==> src/rtl/jk_excite_driver.sv <==
// jk_excite_driver: turns a stream of desired Q values into J/K drive for an
// external jk_ff. Each target is queued, converted with the JK excitation
// table, applied for one edge, and the flip-flop's Q is then compared with
// the commanded value. Mismatches pulse 'mismatch' and bump a saturating count.
module jk_excite_driver #(
   parameter int DEPTH   = 4,
   parameter int CNT_W   = 8,
   parameter int DC_MODE = 0
) (
   input  logic                     clk,
   input  logic                     rst,
   input  logic                     tgt_valid,
   input  logic                     tgt_data,
   output logic                     tgt_ready,
   output logic                     J,
   output logic                     K,
   input  logic                     Q,
   output logic                     busy,
   output logic                     mismatch,
   output logic [CNT_W-1:0]         err_cnt,
   output logic [$clog2(DEPTH):0]   tgt_level
);

   localparam int               AW       = $clog2(DEPTH);
   localparam logic             DC       = (DC_MODE != 0);
   localparam logic [AW:0]      LVL_FULL = (AW+1)'(DEPTH);
   localparam logic [AW:0]      LVL_ZERO = {(AW+1){1'b0}};
   localparam logic [AW:0]      PTR_ONE  = {{AW{1'b0}}, 1'b1};
   localparam logic [CNT_W-1:0] CNT_MAX  = {CNT_W{1'b1}};
   localparam logic [CNT_W-1:0] CNT_ONE  = {{(CNT_W-1){1'b0}}, 1'b1};

   typedef enum logic [1:0] {INIT, IDLE, DRIVE, CHECK} state_t;

   state_t      state_r, state_nx;
   logic        q_exp_r, q_exp_nx;
   logic        j_nx, k_nx;
   logic        check_s;
   logic        push_s, pop_s, head_s;
   logic [AW:0] wr_ptr_r, rd_ptr_r;
   logic        mem [DEPTH];

   // JK excitation table; the don't-care leg resolves to DC.
   function automatic logic [1:0] excite(input logic q, input logic t);
      case ({q, t})
         2'b00:   excite = {1'b0, DC};
         2'b01:   excite = {1'b1, DC};
         2'b10:   excite = {DC, 1'b1};
         2'b11:   excite = {DC, 1'b0};
         default: excite = {1'b0, 1'b1};
      endcase
   endfunction

   assign tgt_level = wr_ptr_r - rd_ptr_r;
   assign tgt_ready = (tgt_level != LVL_FULL);
   assign push_s    = tgt_valid && tgt_ready;
   assign pop_s     = (state_r == IDLE) && (tgt_level != LVL_ZERO);
   assign head_s    = mem[rd_ptr_r[AW-1:0]];
   assign busy      = (state_r != IDLE) || (tgt_level != LVL_ZERO);

   // FIFO storage: write the offered bit into the tail slot.
   always_ff @(posedge clk) begin
      if (push_s) begin
         mem[wr_ptr_r[AW-1:0]] <= tgt_data;
      end
   end

   // Next-state and next J/K: J/K are only non-zero for the single drive edge.
   always_comb begin
      state_nx = state_r;
      q_exp_nx = q_exp_r;
      j_nx     = 1'b0;
      k_nx     = 1'b0;
      check_s  = 1'b0;
      case (state_r)
         INIT: begin
            q_exp_nx = 1'b0;
            state_nx = CHECK;
         end
         IDLE: begin
            if (pop_s) begin
               {j_nx, k_nx} = excite(q_exp_r, head_s);
               q_exp_nx     = head_s;
               state_nx     = DRIVE;
            end else begin
               state_nx = IDLE;
            end
         end
         DRIVE: begin
            state_nx = CHECK;
         end
         CHECK: begin
            check_s  = 1'b1;
            state_nx = IDLE;
         end
         default: begin
            state_nx = INIT;
         end
      endcase
   end

   // State, J/K drive, check result, error count and FIFO pointers.
   always_ff @(posedge clk or posedge rst) begin
      if (rst) begin
         state_r  <= INIT;
         q_exp_r  <= 1'b0;
         J        <= 1'b0;
         K        <= 1'b1;
         mismatch <= 1'b0;
         err_cnt  <= {CNT_W{1'b0}};
         wr_ptr_r <= LVL_ZERO;
         rd_ptr_r <= LVL_ZERO;
      end else begin
         state_r  <= state_nx;
         q_exp_r  <= q_exp_nx;
         J        <= j_nx;
         K        <= k_nx;
         mismatch <= check_s && (Q != q_exp_r);
         if (check_s && (Q != q_exp_r) && (err_cnt != CNT_MAX)) begin
            err_cnt <= err_cnt + CNT_ONE;
         end
         if (push_s) begin
            wr_ptr_r <= wr_ptr_r + PTR_ONE;
         end
         if (pop_s) begin
            rd_ptr_r <= rd_ptr_r + PTR_ONE;
         end
      end
   end

endmodule

==> config.mk <==
export PLATFORM = asap7
export DESIGN_NAME = jk_excite_driver
export DESIGN_NICKNAME = d
export VERILOG_FILES = /design/src/rtl/jk_excite_driver.sv
export SDC_FILE = /design/constraint.sdc
export NUM_CORES = 1
export LEC_CHECK = 0
export ABC_AREA = 1
export BUFFER_PORTS_ARGS = -buffer_cell BUFx2_ASAP7_75t_R
export CORE_ASPECT_RATIO = 0.75
export CORE_UTILIZATION = 55
export CORNER = TC
export DETAILED_ROUTE_END_ITERATION = 6
export PLACE_DENSITY = 0.76
export REMOVE_ABC_BUFFERS = 1
export SYNTH_ARGS = -nofsm -noshare
export SYNTH_HDL_FRONTEND = slang
export SYNTH_SLANG_ARGS = --single-unit
==> constraint.sdc <==
# times in ps, capacitances in fF
create_clock -name clk -period 620 [get_ports clk]
set_input_delay 62 -clock clk [delete_from_list [all_inputs] [get_ports clk]]
set_output_delay 62 -clock clk [all_outputs]
set_load 0.5 [all_outputs]
==> impl_metrics.yaml, run 1 <==
status:
  status: "completed"
timing:
  max_freq_ghz: 2.34
  period_share: 0.689
  whs_ps: 39.2
  finalSetupViolCount: 0
  relSlewSlack: 0.462
  rsz0062_at_grt: "false"
  tns_ps: 0
  hold_viol: 0
  period_minus_slack_ps: 427
  worstMarginPinSlew_ps: 172
  drv_slew: 0
  fin_skew_ps: 6.02
detailed_routing:
  m2Wirelength_um: 121
  drtIter0Drc: 10
  routedWlPerCell_um: 1.46
  via_per_inst: 5.68
  vias: 1311
  firstDrtPassIters: 3
  antenna_left: 0
  drt_wl_total_um: 338
  remaining_drc_errors: 0
  m3_length_um: 177
  dr_wl_m4_um: 20
cts:
  ctsHoldBuffers: 0
  worst_setup_hold_path_clk_slew_ps: 43
  clockBufferDepth: 2
  cts.sinks: 24
  htree_levels: 1
  clk_latency_ps: 50
  postCtsSetupBuffers: 0
  clock-root-buffer: "BUFx2"
  numCtsBuffers: 3
  cts_resized: 0
  cts_tree: "built"
global_route:
  grt.overflow.total: 0
  grt_pass1_vias: 1319
  grt_pass1_wl_um: 572
  grt_usage: 0.0669
  grt_max_degree: 21
setup_path:
  worstReg2RegStart: "rd_ptr_r[0]"
  end_kind: "primary output"
  r2r_cells: 8
  r2r_slack_ps: 251
  r2r_end: "wr_ptr_r[1]"
  path_delay_family: "buffers and inverters"
  slowest_stage: "DFFASRHQNx1"
  worstSetupPathType: "flop to primary output"
  critical_path_buf_inv_count: 4
  cp_max_fo: 6
  cp.required_ps: 558
  slowest_delay_ps: 92
  arrival_ps: 365
  worstPathCellList: "INVx1 > NAND2x1 > FAx1 > INVx1 > NOR2x2 > INVx2 > NOR2x2 > NAND2x1 > BUFx2"
  crit_path_start_kind: "flop"
floorplanning:
  die_area_sq_um: 67.5
  dieHeight_um: 7.37
  start_util: 0.579
  core_area_sq_um: 36.6
  fp.dieW_um: 9.16
  rows: 19
  ios: 21
place:
  dp.cells: 227
  portBuffers: 20
  finalWeightedCongestion: 0.524
  dp_hpwl_um: 280
logic_synthesis:
  yosysTopAreaCell: "DFFASRHQNx1"
  yosys-top-cells-area: "DFFASRHQNx1 36%, NAND2x1 8.3%, INVx1 6.4%, XOR2x2 6.1%, DFFHQNx1 5.5%"
  synthArstFlopShare: 0.833
  synth_ff_type: "DFFASRHQNx1"
  synth_xor_area_frac: 0.0924
  ys_warn_count: 1
  yosysUniqueCellTypes: 25
  synthAdderAreaFrac: 0.00965
  synth_seq_cells: 24
  yosysSeqAreaShare: 0.414
  synth_area_sq_um: 21.2
  yosysTopAreaCellShare: 0.358
  synthSimpleGateAreaFrac: 0.256
  netlist_instances: 153
  post_synth.cell_area_avg_sq_um: 0.138
  synth_comb_area_leader: "simple AND/OR/NAND/NOR gates"
  synth_compound_area_frac: 0.136
power:
  irDropWorstVdd_mv: 3.94
  p_per_area_nw_per_um2: 12800
  leakagePower_nw: 15.1
cells_and_area:
  mostFrequentLayoutCell: "INVx1"
  drive_gt1_frac: 0.249
  antennaDiodeCount: 0
  layout_common_cells: "31 x INVx1, 23 x BUFx2, 20 x DFFASRHQNx1, 20 x TIEHIx1, 20 x NAND2x1"
  instances_no_fill: 231
  area_growth_syn_to_layout_pct: 16.2
  nets: 200
  final_util: 0.672
worst_hold_path:
  hp-class: "input port to flop"
  min_to: "mem[0]"
  hold_path_depth: 3
  hold_start: "tgt_data"
run:
  cap_violations: 0
worst min-delay path, delay by kind of cell:
kind	cells	cell delay [ps]
AND/OR/NAND/NOR	2	26
buffers and inverters	1	22
worst max path at each step:
stage	start	endpoint	slack, ps	depth (start not counted)
2_1_floorplan	rd_ptr_r[0]	wr_ptr_r[0]	281	7
3_3_place_gp	rd_ptr_r[0]	busy	264	9
3_5_place_dp	rd_ptr_r[0]	busy	254	9
4_1_cts	rd_ptr_r[0]	busy	191	9
5_1_grt	rd_ptr_r[0]	busy	177	9
6_report	rd_ptr_r[0]	busy	193	9
flip-flops by register name, summed over array words and instances, names as in the netlist, 2 cells and up:
signal    flops
err_cnt       8
rd_ptr_r      3
wr_ptr_r      3
mem           4
state_r       2
stage by stage:
| stage | setup slack (ps) | area (sq um) | total power [mW] |
|---|---|---|---|
| floorplan | 281 | 21.6 | 0.255 |
| global placement | 264 | 24.2 | 0.288 |
| detailed placement | 254 | 24.2 | 0.292 |
| CTS | 191 | 24.6 | 0.315 |
| global route | 177 | 24.6 | 0.326 |
| finish | 193 | 24.6 | 0.314 |
Yosys cell counts (3+ instances only):
| master | instances |
|---|---|
| AND2x2 | 4 |
| AO21x1 | 5 |
| AOI21x1 | 8 |
| DFFASRHQNx1 | 20 |
| DFFHQNx1 | 4 |
| INVx1 | 31 |
| INVx2 | 3 |
| NAND2x1 | 20 |
| NAND3x1 | 6 |
| NOR2x1 | 13 |
| NOR2x2 | 3 |
| OAI21x1 | 10 |
| XOR2x2 | 8 |
kinds of logic after synthesis:
family | after synthesis
AO/OA/AOI/OAI | 26
XOR/XNOR | 12
adder cells (fa/ha/maj) | 1
buffers and inverters | 37
flip-flops | 24
other | 1
AND/OR/NAND/NOR | 52
final cells by class:
cell class / instances / area, sq um
fill: 201 / 12.0
timing repair buffer: 20 / 1.46
tie: 20 / 0.875
inverter: 34 / 1.53
clock buffer: 4 / 0.394
multi-input combinational: 91 / 10.5
tap: 38 / 1.11
sequential: 24 / 8.75
where the power goes:
| part | switching, mW | leakage [nW] | internal, mW |
|---|---|---|---|
| clock network | 0.0138 | 0.443 | 0.0104 |
| logic | 0.112 | 10.4 | 0.0833 |
| registers | 0.0199 | 4.34 | 0.0746 |
| total | 0.145 | 15.1 | 0.168 |
per-layer routing:
metal | vias up | part of all wire | GRT usage
M3 | 52 | 0.52 | 0.150
M6 | 0 | 0 | 0
M4 | 19 | 0.059 | 0.0207
M1 | 512 | - | -
M7 | - | 0 | 0
M5 | 0 | 0.056 | 0.0286
M2 | 728 | 0.36 | 0.128
(Power assumes the default switching activity.)
==> run 2, diff against run 1 <==
- ABC_AREA: 1 -> 0
- clock period: 620 -> 445 ps (I/O delays scaled with it)
==> run 2 against run 1 <==
Cell area decreased by 6.5%. Global-route usage shrank 0.26 points. Core utilization up 3.4 points. Clock skew is 1.3 ps lower.
==> impl_metrics.yaml, run 2 <==
logic_synthesis:
  synth_area_sq_um: 18.8
  synth.most_common_cell: "INVx1"
  yosysTopAreaCellShare: 0.402
  ys_warn_count: 1
  synthTopCellsByCount: "28 x INVx1, 20 x DFFASRHQNx1, 9 x AO21x1"
  yosys-top-cells-area: "DFFASRHQNx1 40%, INVx1 6.5%, DFFHQNx1 6.2%, XNOR2x2 6.0%, OAI21x1 5.0%"
  yosysTopAreaCell: "DFFASRHQNx1"
  synth_ff_type: "DFFASRHQNx1"
  post_synth.cell_area_avg_sq_um: 0.141
  yosysSeqAreaShare: 0.464
  yosysUniqueCellTypes: 23
  synth_seq_cells: 24
  synthArstFlopShare: 0.833
  netlist_instances: 134
timing:
  finalSetupViolCount: 0
  drv_slew: 0
  whs_ps: 30.1
  period_minus_slack_ps: 429
  relSlewSlack: 0.468
  max_freq_ghz: 2.33
  period_share: 0.965
  rsz0062_at_grt: "false"
  hold_viol: 0
  worstMarginPinSlew_ps: 170
  tns_ps: 0
  fin_skew_ps: 4.75
floorplanning:
  rows: 18
  dieHeight_um: 7.07
  ios: 21
  start_util: 0.579
  die_area_sq_um: 61.9
  core_area_sq_um: 32.5
  fp.dieW_um: 8.76
cells_and_area:
  largest_register: "err_cnt"
  antennaDiodeCount: 0
  drive_gt1_frac: 0.319
  multi_input_area_sq_um: 8.68
  seq_area_sq_um: 8.75
  mostFrequentLayoutCell: "INVx1"
  largest_reg_flops: 8
  nFillCells: 181
  nets: 189
  layout_common_cells: "28 x INVx1, 23 x BUFx2, 20 x DFFASRHQNx1, 20 x TIEHIx1, 9 x AO21x1"
  area_growth_syn_to_layout_pct: 22.0
setup_path:
  arrival_ps: 385
  r2r_end: "wr_ptr_r[2]"
  r2r_slack_ps: 85
  cpMostUsedCell: "INVx1"
  r2r_cells: 8
  slowest_stage: "DFFASRHQNx1"
  slowest_delay_ps: 87
  worstSetupPathType: "flop to primary output"
  cp_max_fo: 14
  worstPathCellList: "INVx1 > NAND2x1 > FAx1 > XNOR2x2 > XOR2x2 > INVx1 > OR3x1 > BUFx2"
  end_kind: "primary output"
  crit_path_start_kind: "flop"
  worstReg2RegStart: "rd_ptr_r[0]"
  cp.required_ps: 401
run:
  cap_violations: 0
cts:
  clock-root-buffer: "BUFx2"
  htree_levels: 1
  numCtsBuffers: 3
  clk_latency_ps: 50
  cts_tree: "built"
  worst_setup_hold_path_clk_slew_ps: 40
  clockBufferDepth: 2
  cts_resized: 0
  cts.sinks: 24
place:
  portBuffers: 20
  finalWeightedCongestion: 0.512
  dp_hpwl_um: 238
global_route:
  grt.overflow.total: 0
  grt_max_degree: 21
  grt_usage: 0.0643
  grt_pass1_wl_um: 519
  grt_pass1_vias: 1166
detailed_routing:
  vias: 1320
  drtIter0Drc: 25
  routedWlPerCell_um: 1.46
  antenna_left: 0
  remaining_drc_errors: 0
  drt_wl_total_um: 319
  firstDrtPassIters: 2
  via_per_inst: 6.06
status:
  status: "completed"
worst_hold_path:
  hp-class: "input port to asynchronous set/reset pin"
-- run 2: worst max path at each step --
stage | slack [ps] | from | cells after the start | endpoint
final | 16 | rd_ptr_r[0] | 8 | busy
after global routing | 4 | rd_ptr_r[0] | 8 | busy
after CTS | 10 | rd_ptr_r[0] | 6 | busy
after detailed placement | 73 | rd_ptr_r[0] | 6 | busy
after global placement | 85 | rd_ptr_r[0] | 6 | busy
after floorplan | 107 | rd_ptr_r[0] | 6 | wr_ptr_r[1]
-- run 2: worst max-delay path: cells and delay by family (launching register included) --
family                     cells  cell delay (ps)
and+or+nand+nor                2               47
xor gates and xnor gates       2              101
DFF                            1               87
buffers and inverters          3               68
adders and majority gates      1               29
-- run 2: cell type report --
class	count	area share
clock buffer	4	0.0146
inverter	28	0.0533
multi-input combinational	79	0.378
sequential	24	0.381
tap	36	0.0457
tie	20	0.0381
timing repair buffer	27	0.0901
-- run 2: cell families after synthesis --
| family | synth area share |
|---|---|
| simple gates | 0.185 |
| compound gates | 0.171 |
| buf+inv | 0.0728 |
| flops | 0.464 |
| xor+xnor | 0.0937 |
| fa+ha+maj | 0.0108 |
| other cells | 0.00232 |
-- run 2: through the flow --
| step | worst slack (ps) | cell area, sq um | cells | utilization |
|---|---|---|---|---|
| floorplan | 107 | 19.5 | 151 | - |
| global placement | 85.2 | 22.0 | 207 | 0.677 |
| detailed placement | 72.8 | 22.0 | 207 | 0.677 |
| CTS | 9.80 | 22.4 | 211 | 0.687 |
| global route | 4.45 | 23.0 | 218 | 0.706 |
| finish | 15.7 | 23.0 | 218 | 0.706 |
-- run 2: repair_timing --
item                                    CTS  global route
endpoints found under the setup margin    0             1
hold buffers                              0             0
setup buffers                             0             7
-- run 2: layer usage --
metal  vias to the layer above  global-route usage  routed length, um
M6                           0                   0                  0
M5                           0              0.0135                  8
M7                           -                   0                  0
M3                          89               0.119                147
M1                         511                   -                  -
M2                         704               0.157                127
M4                          16              0.0272                 36
Power of run 2 is not shown: default switching activity piles up to over one toggle a cycle in this logic, so the estimate is an artifact.
==> run 3, diff against run 2 <==
==> constraint.sdc (replaced) <==
# times in ps, capacitances in fF
create_clock -name clk -period 445 [get_ports clk]
set_input_delay 22.25 -clock clk [delete_from_list [all_inputs] [get_ports clk]]
set_output_delay 22.25 -clock clk [all_outputs]
set_load 0.5 [all_outputs]
==> run 3 against run 2 <==
Sequential share of layout area is 1.1 points higher. Cell area is 2.9% lower. Critical endpoint unchanged. Maximum frequency is 2.1% higher. Wire length is 1.9% lower. Register-to-register slack worse by 27 ps. Count of clock-buffer cells in the layout stayed put. Clock skew is 0.34 ps higher.
==> impl_metrics.yaml, run 3 (synthesized netlist as in run 2, its figures left out) <==
place:
  finalWeightedCongestion: 0.496
  pre_cts_ws_ps: 74.1
  portBuffers: 20
  dp_hpwl_um: 246
setup_path:
  r2r_cells: 6
  crit_start: "rd_ptr_r[0]"
  crit_path_start_kind: "flop"
  r2r_slack_ps: 58
  slowest_stage: "FAx1"
  cp-endpoint: "busy"
  cpMostUsedCell: "NAND2x1"
  worstSetupPathType: "flop to primary output"
  arrival_ps: 398
  end_kind: "primary output"
  cp.required_ps: 423
  worstPathCellList: "INVx1 > NAND2x1 > FAx1 > NAND2x1 > OR3x1 > BUFx2"
  cp_max_fo: 12
  critical_path_buf_inv_count: 2
  worstReg2RegStart: "rd_ptr_r[0]"
  slowest_delay_ps: 91
  cp.depth: 6
  r2r_end: "wr_ptr_r[1]"
  path_delay_family: "simple AND/OR/NAND/NOR gates"
timing:
  hold_viol: 0
  period_minus_slack_ps: 420
  fin_skew_ps: 5.09
  setup_ws_ps: 24.7
  finalSetupViolCount: 0
  period_share: 0.944
  max_freq_ghz: 2.38
  rsz0062_at_grt: "false"
  tns_ps: 0
  relSlewSlack: 0.467
  drv_slew: 0
  worstMarginPinSlew_ps: 170
  whs_ps: 6.93
cts:
  clockBufferDepth: 2
  postCtsSetupBuffers: 0
  cts_tree: "built"
  numCtsBuffers: 3
  worst_setup_hold_path_clk_slew_ps: 39
  ctsHoldBuffers: 0
  clock-root-buffer: "BUFx2"
  clk_latency_ps: 49
  htree_levels: 1
  cts_resized: 0
  cts.sinks: 24
cells_and_area:
  nets: 182
  largest_register: "err_cnt"
  layout_common_cells: "28 x INVx1, 24 x BUFx2, 20 x DFFASRHQNx1, 20 x TIEHIx1, 9 x AO21x1"
  largest_reg_flops: 8
  mostFrequentLayoutCell: "INVx1"
  area_growth_syn_to_layout_pct: 18.5
  drive_gt1_frac: 0.291
  antennaDiodeCount: 0
detailed_routing:
  dr_wl_m4_um: 30
  routedWlPerCell_um: 1.48
  m2Wirelength_um: 127
  via_per_inst: 6.06
  m3_length_um: 145
  firstDrtPassIters: 2
  remaining_drc_errors: 0
  drt_wl_total_um: 313
  antenna_left: 0
  drtIter0Drc: 19
  vias: 1278
floorplanning:
  rows: 18
  dieHeight_um: 7.07
  core_area_sq_um: 32.5
  fp.dieW_um: 8.76
  die_area_sq_um: 61.9
  ios: 21
  start_util: 0.579
global_route:
  grt_pass1_wl_um: 528
  grt_max_degree: 21
  grt_pass1_vias: 1132
  grt_usage: 0.0668
  grt.overflow.total: 0
status:
  status: "completed"
run:
  cap_violations: 0
worst_hold_path:
  hp-class: "input port to asynchronous set/reset pin"
==> run 3: cell type report <==
| class | instances | area [sq um] |
|---|---|---|
| fillers | 196 | 10.2 |
| flip-flops and latches | 24 | 8.75 |
| multi-input cells | 79 | 8.68 |
| repair buffers | 20 | 1.46 |
| inverters | 28 | 1.22 |
| well taps | 36 | 1.05 |
| tie cells | 20 | 0.875 |
| clock buffers | 4 | 0.292 |
==> run 3: worst register-to-register path: cells and delay by family, from the launching register on <==
kind / cells / stage delay [ps]
and+or+nand+nor: 2 / 102
adders and majority gates: 1 / 91
DFF: 1 / 84
xor gates and xnor gates: 1 / 24
AOI/OAI and AO/OA: 1 / 48
buffers and inverters: 1 / 22
==> run 3: per-stage QoR <==
stage	instance area, sq um	cells	util
after floorplan	19.5	151	-
after global placement	22.0	207	0.677
after detailed placement	22.0	207	0.677
after CTS	22.3	211	0.686
after global routing	22.3	211	0.686
final	22.3	211	0.686
==> run 3: routing by layer <==
| metal | global-route usage | share of wire |
|---|---|---|
| M2 | 0.165 | 0.41 |
| M3 | 0.121 | 0.46 |
| M4 | 0.0232 | 0.096 |
| M5 | 0.0207 | 0.032 |
| M6 | 0 | 0 |
| M7 | 0 | 0 |
==> run 3: how the worst min path moves through the flow <==
stage	from	to	slack (ps)	cells past startpoint
floorplan	rst	J	42	1
global placement	err_cnt[7]	err_cnt[7]	64	1
detailed placement	mem[0]	mem[0]	66	2
CTS	rst	wr_ptr_r[2]	8	2
global route	rst	wr_ptr_r[2]	9	2
finish	rst	wr_ptr_r[2]	7	2
Power of run 3 is left out for the same reason.
